[config.mk]
export PLATFORM = ihp-sg13g2
export DESIGN_NAME = vm_dispense_ctrl
export DESIGN_NICKNAME = d
export VERILOG_FILES = /design/src/rtl/vm_dispense_ctrl.sv
export SDC_FILE = /design/constraint.sdc
export NUM_CORES = 1
export LEC_CHECK = 0
export BUFFER_PORTS_ARGS = -buffer_cell sg13g2_buf_2
export CORE_MARGIN = 25
export CORE_UTILIZATION = 50
export DETAILED_ROUTE_END_ITERATION = 10
export GPL_TIMING_DRIVEN = 0
export PLACE_DENSITY_LB_ADDON = 0.08
export SLEW_MARGIN = 0
export SYNTH_ARGS = -nofsm -noshare
export SYNTH_HDL_FRONTEND = slang
export SYNTH_SLANG_ARGS = --single-unit
[constraint.sdc]
create_clock -name clk -period 1.65 [get_ports clk]
set_input_delay 0.0825 -clock clk [delete_from_list [all_inputs] [get_ports clk]]
set_output_delay 0.0825 -clock clk [all_outputs]
set_load 0.01 [all_outputs]
[src/rtl/vm_dispense_ctrl.sv]
// vm_dispense_ctrl: vending dispense and change-payout controller.
// Define VM_STOCK_TRACK_EN to add per-item stock counters, restock and the sold-out check.
module vm_dispense_ctrl (
    input  logic       clk,
    input  logic       rst,
    input  logic       req_valid,
    input  logic [2:0] req_item,
    input  logic [1:0] req_amt,
    input  logic [5:0] req_change,
    output logic       req_ready,
    output logic       vend_req,
    output logic [2:0] vend_item,
    input  logic       vend_ack,
    output logic [2:0] coin_out,
    input  logic       coin_ack,
    output logic       fin_valid,
    output logic [1:0] fin_status,
    output logic       busy,
    output logic [4:0] sold_out,
    input  logic       restock,
    input  logic [2:0] restock_item
);
    typedef enum logic [2:0] {IDLE, CHECK, VEND, PAY, FIN} state_t;
    state_t     state_q;
    logic [2:0] item_q;
    logic [1:0] amt_q;
    logic [5:0] chg_q, chg_d;
    logic       req_ready_q, busy_q, vend_req_q, fin_valid_q;
    logic [2:0] vend_item_q, coin_out_q;
    logic [1:0] fin_status_q, chk_st;
    logic       item_ok, stk_short;

    function automatic logic [2:0] coin_sel(input logic [5:0] c);
        return (c >= 6'd25) ? 3'b100 : (c >= 6'd10) ? 3'b010 : 3'b001;
    endfunction

    function automatic logic [5:0] coin_val(input logic [2:0] o);
        return o[2] ? 6'd25 : o[1] ? 6'd10 : 6'd5;
    endfunction

    assign item_ok = (item_q >= 3'd1) && (item_q <= 3'd5);
    // coin_out_q always matches coin_sel(chg_q) in PAY, so this never underflows
    assign chg_d   = chg_q - coin_val(coin_out_q);
    assign chk_st  = (!item_ok || amt_q == 2'd0) ? 2'b01 :
                     stk_short                   ? 2'b10 :
                     (chg_q % 6'd5 != 6'd0)      ? 2'b11 : 2'b00;

`ifdef VM_STOCK_TRACK_EN
    logic [3:0] stock_q [5];
    logic [3:0] stk;
    logic       dec;
    assign dec = (state_q == VEND) && vend_ack;
    always_comb begin
        stk = 4'd0;
        for (int i = 0; i < 5; i++) if (item_q == 3'(i + 1)) stk = stock_q[i];
    end
    assign stk_short = stk < {2'b00, amt_q};
    // restock has priority over a same-cycle decrement of the same item
    always_ff @(posedge clk or posedge rst) begin
        if (rst) begin
            for (int i = 0; i < 5; i++) stock_q[i] <= 4'd9;
        end else begin
            for (int i = 0; i < 5; i++)
                if (restock && restock_item == 3'(i + 1)) stock_q[i] <= 4'd15;
                else if (dec && item_q == 3'(i + 1)) stock_q[i] <= stock_q[i] - 4'd1;
        end
    end
    always_comb begin
        sold_out = 5'b0;
        for (int i = 0; i < 5; i++) sold_out[i] = stock_q[i] == 4'd0;
    end
`else
    logic unused_restock;
    assign unused_restock = ^{restock, restock_item};
    assign stk_short      = 1'b0;
    assign sold_out       = 5'b0;
`endif

    always_ff @(posedge clk or posedge rst) begin
        if (rst) begin
            state_q      <= IDLE;
            item_q       <= 3'd0;
            amt_q        <= 2'd0;
            chg_q        <= 6'd0;
            req_ready_q  <= 1'b1;
            busy_q       <= 1'b0;
            vend_req_q   <= 1'b0;
            vend_item_q  <= 3'd0;
            coin_out_q   <= 3'b000;
            fin_valid_q  <= 1'b0;
            fin_status_q <= 2'b00;
        end else begin
            fin_valid_q <= 1'b0;
            case (state_q)
                IDLE: if (req_valid) begin
                    item_q      <= req_item;
                    amt_q       <= req_amt;
                    chg_q       <= req_change;
                    req_ready_q <= 1'b0;
                    busy_q      <= 1'b1;
                    state_q     <= CHECK;
                end
                CHECK: if (chk_st != 2'b00) begin
                    fin_status_q <= chk_st;
                    fin_valid_q  <= 1'b1;
                    state_q      <= FIN;
                end else begin
                    vend_req_q  <= 1'b1;
                    vend_item_q <= item_q;
                    state_q     <= VEND;
                end
                VEND: if (vend_ack) begin
                    amt_q <= amt_q - 2'd1;
                    if (amt_q == 2'd1) begin
                        vend_req_q <= 1'b0;
                        if (chg_q != 6'd0) begin
                            coin_out_q <= coin_sel(chg_q);
                            state_q    <= PAY;
                        end else begin
                            fin_status_q <= 2'b00;
                            fin_valid_q  <= 1'b1;
                            state_q      <= FIN;
                        end
                    end
                end
                PAY: if (coin_ack) begin
                    chg_q <= chg_d;
                    if (chg_d == 6'd0) begin
                        coin_out_q   <= 3'b000;
                        fin_status_q <= 2'b00;
                        fin_valid_q  <= 1'b1;
                        state_q      <= FIN;
                    end else begin
                        coin_out_q <= coin_sel(chg_d);
                    end
                end
                FIN: begin
                    req_ready_q <= 1'b1;
                    busy_q      <= 1'b0;
                    state_q     <= IDLE;
                end
                default: state_q <= IDLE;
            endcase
        end
    end

    assign req_ready  = req_ready_q;
    assign busy       = busy_q;
    assign vend_req   = vend_req_q;
    assign vend_item  = vend_item_q;
    assign coin_out   = coin_out_q;
    assign fin_valid  = fin_valid_q;
    assign fin_status = fin_status_q;
endmodule

==> reports/metrics.yaml, run 1 <==
status: "finished clean"
vias_per_cell: 6.29
taps: 0
holdCritPathClass: "input pin to flop"
dp_hpwl_um: 6230
grt.overflow.total: 0
grt_pass1_wl_um: 12200
crit_slowest_cell: "dfrbpq_2"
endpoint_kind: "flop"
drt_iter0_drc: 111
setup-tns-final_ns: 0
synth.cell_area_sq_um: 3620
rsz0062_at_grt: "no"
multiInputGateArea_sq_um: 1940
yosysWarnings: 1
initial_core_util_pct: 51.5
skew_ns: 0.00644
wl_metal4_um: 155
placed_area_sq_um: 4010
cp.required_ns: 1.73
core-area_sq_um: 7030
hold_slack_ns: 0.0537
ios: 37
first_pass_iters: 4
finalCritPeriodShare_pct: 94.2
htreeDepth: 2
fmax_ghz: 0.643
drv_fanout: 0
synth-seq-cells: 26
crit_arrival_ns: 1.63
grt_pass1_vias: 1971
clkSinkCount: 26
max_slew.worst_pin.slew_ns: 0.332
drc: 0
yosysSeqAreaShare_pct: 35.2
vias: 1930
drt_wl_total_um: 7850
dieHeight_um: 135
dpl.cell_count: 294
syn_inst: 246
min_period_ns: 1.55
die_area_sq_um: 18200
clkTransAtPathRegs_ns: 0.05
layout.nets: 327
wl_per_cell_um: 25.6
crit_chain: "buf_8, buf_2, buf_4, buf_2, o21ai_1, nor3_1, a221oi_1, buf_2, nor4_2, a21o_1"
finalNonFillerCells: 307
track_usage_pct: 5.99
peakVddDrop_v: 0.00615
slowest_delay_ns: 0.22
startpoint_type: "flop"
rows: 22
tritoncts: "done"
seqCellArea_sq_um: 1280
area_delta_synth_final_pct: 15.3
gp_congestion: 0.483
powerDensity_nw_per_um2: 857
avgSynthCellArea_sq_um: 14.7
critical_path.most_common_cell: "buf_2"
antenna_cells: 0
final.fill_count: 380
layout-drive-gt1-share_pct: 22.5
synth_cell_types: 36
hold_viol_final: 0
die_x_um: 135
final_cell_area_sq_um: 4170
root_buffer: "buf_4"
numCtsBuffers: 5
metal2Wirelength_um: 3990
crit_fanout: 8
clock_latency_ns: 0.19
cts_max_path_buffers: 2
io_buffer_count: 27
p_leak_nw: 203
grt_max_degree: 9
finalMaxSlewViolations: 0
maxCapViolCount: 0
antenna_found_initial: 0
final_antenna_net_count: 0
dr_wl_metal3_um: 3660
critical_path_class: "flop to flop"
maxSlewHeadroom_pct: 86.7
top_layer_used: "Metal5"
finalSetupViolCount: 0
==> power by group <==
part | switching, W | total, W | internal [W]
clock | 0.000133 | 0.000249 | 0.000116
sequential | 0.000157 | 0.00139 | 0.00123
combinational | 0.00102 | 0.00193 | 0.000918
==> worst max-delay path, delay by kind of cell (launching register included) <==
kind,cells,cell delay (ns)
flops,1,0.22
simple gates,2,0.28
buf+inv,5,0.59
compound gates,3,0.33
==> cell usage in the layout, fill, tap and decap left out, types with 2 or more instances in the layout <==
cell type and instances:
tielo 5, a21oi_1 16, buf_1 24, nand4_1 2
buf_16 2, nor2_2 4, a21o_1 5, nor2_1 12
inv_1 11, nor2b_1 15, mux2_1 11, nand3_1 14
buf_8 5, dfrbpq_2 3, nand2b_1 6, a22oi_1 14
dfrbpq_1 23, and3_1 2, nor3_1 8, inv_2 4
xnor2_1 3, o21ai_1 32, nor4_2 2, buf_2 34
nor4_1 2, or3_2 2, or2_1 2, a221oi_1 6
nand3b_1 3, nand2_1 16, and2_1 4, buf_4 9
==> sequential cells by signal, indices dropped and copies added, names as in the netlist <==
| name | count |
|---|---|
| busy | 1 |
| fin_valid | 1 |
| amt_q | 2 |
| vend_req | 1 |
| coin_out | 3 |
| req_ready | 1 |
| chg_q | 6 |
| vend_item | 3 |
| fin_status | 2 |
| item_q | 3 |
| state_q | 3 |
==> metal layers <==
layer,vias up,GRT usage [%]
Metal1,1008,-
Metal2,884,14.0
Metal3,34,10.2
Metal4,4,0.180
Metal5,-,0
==> worst paths after layout <==
path / slack [ns] / cells past startpoint / to / from
max: 0.1 / 10 / coin_out[0] / chg_q[3]
min: 0.05 / 3 / amt_q[0] / req_amt[0]
max reg2reg: 0.1 / 10 / coin_out[0] / chg_q[3]
min reg2reg: 0.29 / 2 / busy / busy
max in group asynchronous: 0.90 / 5 / fin_valid / rst
min in group asynchronous: 0.24 / 3 / state_q[2] / rst
==> cell usage after synthesis, drive strengths merged <==
master	n	area [sq um]
a221oi	6	87.1
a21o	5	63.5
nor2b	16	149
nand2	16	116
nand3b	3	38.1
nand2b	6	54.4
or2	2	18.1
xor2	1	14.5
tielo	1	7.26
xnor2	3	43.5
mux2	12	220
dfrbpq	26	1270
and4	1	16.3
a21oi	17	154
and3	2	25.4
inv	13	78.0
and2	4	36.3
or3	3	41.7
o21ai	32	290
nand3	14	127
nor3	8	72.6
nor2	16	131
a22oi	14	152
buf	19	319
nor4	4	65.3
nand4	2	21.8
==> logic make-up (layout without fill, tap and decap cells) <==
| logic type | after synthesis | after routing | share of synthesized area [%] |
|---|---|---|---|
| flip-flops | 26 | 26 | 35.2 |
| multiplexers | 12 | 12 | 6.07 |
| XOR/XNOR | 4 | 4 | 1.61 |
| AO/OA/AOI/OAI | 74 | 74 | 20.7 |
| AND/OR/NAND/NOR | 97 | 97 | 25.2 |
| other | 1 | 5 | 0.201 |
| buffers and inverters | 32 | 89 | 11.0 |
==> final cells by class <==
type,count,share of cell area (%)
multi-input cells,187,46.6
flip-flops and latches,26,30.7
repair buffers,50,10.3
plain buffers,19,7.66
inverters,13,1.87
clock buffers,5,1.74
tie cells,5,0.870
clock inverters,2,0.261
==> per-stage QoR <==
stage	util [%]	setup WS [ns]	total power, W
floorplan	-	0.423	0.00272
global placement	55.4	0.165	0.00315
detailed placement	57.1	-0.160	0.00321
CTS	58.5	0.0228	0.00348
global route	59.3	0.0197	0.00381
finish	59.3	0.0951	0.00357
==> what timing repair did <==
item / CTS / global route
hold endpoints to repair: 0 / 0
gates resized for setup: 2 / 9
setup endpoints to repair: 9 / 10
setup buffers: 1 / 5
pin swaps: 1 / 4
hold buffers: 0 / 0
Note: power is estimated with default switching activity, not from simulation.
==> run 2: changes to the inputs <==
--- a/config.mk
+++ b/config.mk
@@ -10,6 +10,7 @@
 export CORE_UTILIZATION = 50
 export DETAILED_ROUTE_END_ITERATION = 10
 export GPL_TIMING_DRIVEN = 0
+export MAX_ROUTING_LAYER = Metal4
 export PLACE_DENSITY_LB_ADDON = 0.08
 export SLEW_MARGIN = 0
 export SYNTH_ARGS = -nofsm -noshare
==> run 2 against run 1 <==
Net effect: critical path depth stayed put; clock skew grew 0.00050 ns; global-route usage up 2.3 points; power is essentially flat; worst hold slack improved by 0.00085 ns; fmax decreased by 0.32%; highest routed layer is now Metal4.
==> reports/metrics.yaml, run 2 (same netlist as run 1, synthesis figures left out) <==
status: "finished clean"
critical_path.most_common_cell: "buf_2"
finalSetupViolCount: 0
layout-drive-gt1-share_pct: 22.5
numCtsBuffers: 5
crit_chain: "buf_8, buf_2, buf_4, buf_2, o21ai_1, nor3_1, a221oi_1, buf_2, nor4_2, a21o_1"
dp_hpwl_um: 6230
endpoint_kind: "flop"
crit_fanout: 8
critical_path_class: "flop to flop"
first_pass_iters: 4
skew_ns: 0.00695
final_common_cell: "buf_2"
clkSinkCount: 26
largest_register_ff_count: 6
initial_core_util_pct: 51.5
pwr-share-seq_pct: 38.9
final_cell_mix: "buf_2 (35), o21ai_1 (32), buf_1 (23), dfrbpq_1 (23), a21oi_1 (17)"
p_leak_nw: 203
hold_viol_final: 0
fmax_ghz: 0.641
final_util_pct: 59.3
antenna_found_initial: 0
vias_per_cell: 6.32
clock_power_share_pct: 7.0
track_usage_pct: 8.31
powerDensity_nw_per_um2: 857
dieHeight_um: 135
rows: 22
taps: 0
grt_pass1_vias: 1986
swShare_pct: 36.5
intPower_w: 0.00227
combPwrFrac_pct: 54.1
gp_congestion: 0.595
drv_fanout: 0
crit_start: "chg_q[3]"
die_x_um: 135
holdCritPathClass: "input pin to flop"
slowest_delay_ns: 0.22
crit_arrival_ns: 1.63
clock_latency_ns: 0.19
wl_per_cell_um: 25.5
area_delta_synth_final_pct: 15.2
ios: 37
pre_cts_ws_ns: -0.160
netSwitchingPower_w: 0.00130
rsz0062_at_grt: "no"
min_period_ns: 1.56
finalCritPeriodShare_pct: 94.5
tritoncts: "done"
io_buffer_count: 27
finalMaxSlewViolations: 0
cts_max_path_buffers: 2
final_antenna_net_count: 0
vias: 1939
rr_startpoint: "chg_q[3]"
worst_slack_ns: 0.0902
maxCapViolCount: 0
hold_slack_ns: 0.0546
hold_start: "req_amt[0]"
grt_max_degree: 9
clkTransAtPathRegs_ns: 0.05
peakVddDrop_v: 0.00616
regMostFlops: "chg_q"
maxSlewHeadroom_pct: 86.8
core-area_sq_um: 7030
final.fill_count: 382
grt.overflow.total: 0
max_slew.worst_pin.slew_ns: 0.332
crit_slowest_cell: "dfrbpq_2"
antenna_cells: 0
layout.nets: 327
drt_wl_total_um: 7840
cp.required_ns: 1.72
htreeDepth: 2
die_area_sq_um: 18200
total_power_w: 0.00357
root_buffer: "buf_4"
startpoint_type: "flop"
drt_iter0_drc: 83
drc: 0
grt_pass1_wl_um: 12300
-- run 2: worst max-delay path, delay by kind of cell (launching register included) --
kind	cells	cell delay [ns]
compound gates	3	0.34
buf+inv	5	0.60
flops	1	0.22
simple gates	2	0.28
-- run 2: path summary, 6_finish.rpt --
path	end	cells after the start	slack (ns)
setup / recovery	coin_out[0]	10	0.09
hold / removal	amt_q[0]	3	0.05
setup reg to reg	coin_out[0]	10	0.09
hold reg to reg	busy	2	0.29
max in group asynchronous	fin_valid	5	0.90
min in group asynchronous	state_q[2]	3	0.24
-- run 2: per-stage QoR --
| step | std cells | TNS (ns) | cell area [sq um] |
|---|---|---|---|
| global placement | 277 | 0 | 3890 |
| detailed placement | 294 | -1.07 | 4010 |
| CTS | 302 | 0 | 4110 |
| finish | 307 | 0 | 4170 |
| global route | 307 | 0 | 4170 |
| floorplan | 250 | 0 | 3650 |
-- run 2: layer usage --
layer / vias up / GRT usage [%] / routed length [um]
Metal5: - / - / 0
Metal4: 0 / 0.180 / 215
Metal3: 53 / 10.3 / 3710
Metal2: 878 / 13.8 / 3910
Metal1: 1008 / - / -
-- run 2: final cells by class --
class	count	area (sq um)	share of cell area, %
Multi-Input combinational cell	187	1940	46.5
Sequential cell	26	1280	30.7
Timing Repair Buffer	50	432	10.4
Buffer	19	319	7.67
Inverter	13	78.0	1.87
Clock buffer	5	72.6	1.74
Tie cell	5	36.3	0.871
Clock inverter	2	10.9	0.261
-- run 2: power groups by stage --
stage | clock [W] | combinational [W] | sequential, W
after global routing | 0.000283 | 0.00210 | 0.00142
after floorplan | 0 | 0.00133 | 0.00139
after CTS | 0.000258 | 0.00184 | 0.00138
after detailed placement | 0 | 0.00181 | 0.00140
after global placement | 0 | 0.00174 | 0.00140
final | 0.000250 | 0.00193 | 0.00139
-- run 2: what timing repair did --
item,in CTS,in global routing
gates resized for setup,2,9
setup buffers,1,5
pin swaps,1,4
hold buffers,0,0
hold endpoints to repair,0,0
endpoints found under the setup margin,9,10
==> run 3: changes to the inputs <==
--- a/config.mk
+++ b/config.mk
@@ -5,7 +5,7 @@
 export SDC_FILE = /design/constraint.sdc
 export NUM_CORES = 1
 export LEC_CHECK = 0
-export BUFFER_PORTS_ARGS = -buffer_cell sg13g2_buf_2
+export BUFFER_PORTS_ARGS = -buffer_cell sg13g2_buf_1
 export CORE_MARGIN = 25
 export CORE_UTILIZATION = 50
 export DETAILED_ROUTE_END_ITERATION = 10
@@ -16,3 +16,4 @@
 export SYNTH_ARGS = -nofsm -noshare
 export SYNTH_HDL_FRONTEND = slang
 export SYNTH_SLANG_ARGS = --single-unit
+export TNS_END_PERCENT = 50
==> run 3 against run 2 <==
Net effect: routed wire length decreased by 2.1%; die area did not move; flip-flop and latch count is the same; critical endpoint is now coin_out[1].
==> reports/metrics.yaml, run 3 (same netlist as run 1, synthesis figures left out) <==
final_antenna_net_count: 0
regMostFlops: "chg_q"
wl_metal4_um: 397
hold_viol_final: 0
vias_per_cell: 6.45
maxSlewHeadroom_pct: 87.3
critical_path_class: "flop to flop"
clock_latency_ns: 0.19
rows: 22
endpoint_kind: "flop"
min_period_ns: 1.56
startpoint_type: "flop"
crit_arrival_ns: 1.62
final.fill_count: 393
holdCritPathClass: "input pin to flop"
hold_buffers: 0
grt.overflow.total: 0
layout-drive-gt1-share_pct: 13.8
root_buffer: "buf_4"
grt_max_degree: 9
final_cell_mix: "buf_1 (50), o21ai_1 (32), dfrbpq_1 (22)"
clkSinkCount: 26
max_slew.worst_pin.slew_ns: 0.318
skew_ns: 0.00178
core-area_sq_um: 7030
dr_wl_metal3_um: 3460
numCtsBuffers: 5
drt_iter0_drc: 162
drc: 0
io_buffer_count: 27
wl_per_cell_um: 25.2
tritoncts: "done"
metal2Wirelength_um: 3810
placed_area_sq_um: 3960
htreeDepth: 2
dp_hpwl_um: 6100
setup-tns-final_ns: 0
ios: 37
drv_fanout: 0
powerDensity_nw_per_um2: 853
p_leak_nw: 205
vias: 1967
area_delta_synth_final_pct: 13.7
cp.required_ns: 1.71
gp_congestion: 0.601
drt_wl_total_um: 7670
die_x_um: 135
first_pass_iters: 4
taps: 0
finalMaxSlewViolations: 0
dpl.cell_count: 294
antenna_cells: 0
grt_pass1_wl_um: 12200
dieHeight_um: 135
clkTransAtPathRegs_ns: 0.05
peakVddDrop_v: 0.00738
crit_fanout: 8
finalCritPeriodShare_pct: 94.5
cts_max_path_buffers: 2
antenna_found_initial: 0
finalNonFillerCells: 305
final_cell_area_sq_um: 4110
multiInputGateArea_sq_um: 1950
track_usage_pct: 8.17
grt_pass1_vias: 2010
initial_core_util_pct: 51.5
largest_register_ff_count: 6
die_area_sq_um: 18200
layout.nets: 325
seqCellArea_sq_um: 1280
maxCapViolCount: 0
status: "finished clean"
rsz0062_at_grt: "no"
final_common_cell: "buf_1"
finalSetupViolCount: 0
fmax_ghz: 0.642
## run 3: changes by cell type in the layout (fill, tap and decap cells not counted)
cell,before,now
buf_1,23,50
buf_2,35,5
buf_4,9,10
dfrbpq_1,23,22
dfrbpq_2,3,4
nor3_1,8,7
nor3_2,0,1
## run 3: through the flow
stage	hold WS, ns	worst slack, ns	total power, W	util, %
after floorplan	0.181	0.423	0.00272	-
after global placement	0.243	0.177	0.00312	54.7
after detailed placement	0.244	-0.119	0.00316	56.4
after CTS	0.0369	0.00401	0.00344	57.8
after global routing	0.0320	0.00660	0.00375	58.5
final	0.0425	0.0915	0.00351	58.5
## run 3: final timing paths
kind,from,endpoint,slack [ns],depth (start not counted)
worst max-delay path,chg_q[3],coin_out[1],0.09,10
worst min-delay path,req_amt[0],amt_q[0],0.04,3
worst max register to register,chg_q[3],coin_out[1],0.09,10
worst min register to register,req_ready,req_ready,0.30,2
max in group asynchronous,rst,amt_q[0],0.92,5
min in group asynchronous,rst,vend_req,0.25,3
## run 3: power breakdown
group | switching [W] | internal, W
logic | 0.00100 | 0.000877
clock network | 0.000132 | 0.000116
registers | 0.000150 | 0.00123
total | 0.00128 | 0.00223
## run 3: cell type report
type                            count  share of cell area (%)
Inverter                           13                    1.90
Clock buffer                        5                    1.76
Sequential cell                    26                    31.1
Buffer                             19                    7.76
Tie cell                            5                   0.882
Timing Repair Buffer               48                    9.00
Multi-Input combinational cell    187                    47.3
Clock inverter                      2                   0.265
## run 3: worst max-delay path: stages (launching register included)
cell and delay [ns]:
dfrbpq_2 0.23, buf_8 0.09, buf_2 0.12, inv_2 0.10
o21ai_1 0.06, nand3_1 0.16, buf_1 0.11, a22oi_1 0.10
xor2_1 0.22, nand4_1 0.15, o21ai_1 0.11
## run 3: what timing repair did
action	in CTS	in global routing
setup endpoints to repair	8	9
resized for setup	2	10
pin swaps	1	6
setup buffers	1	3
## run 3: metal layers
| metal | up-vias | part of all wire, % | global-route usage [%] |
|---|---|---|---|
| Metal4 | 0 | 5.2 | 0 |
| Metal1 | 1010 | - | - |
| Metal5 | - | 0 | - |
| Metal2 | 878 | 50 | 14.2 |
| Metal3 | 79 | 45 | 9.81 |
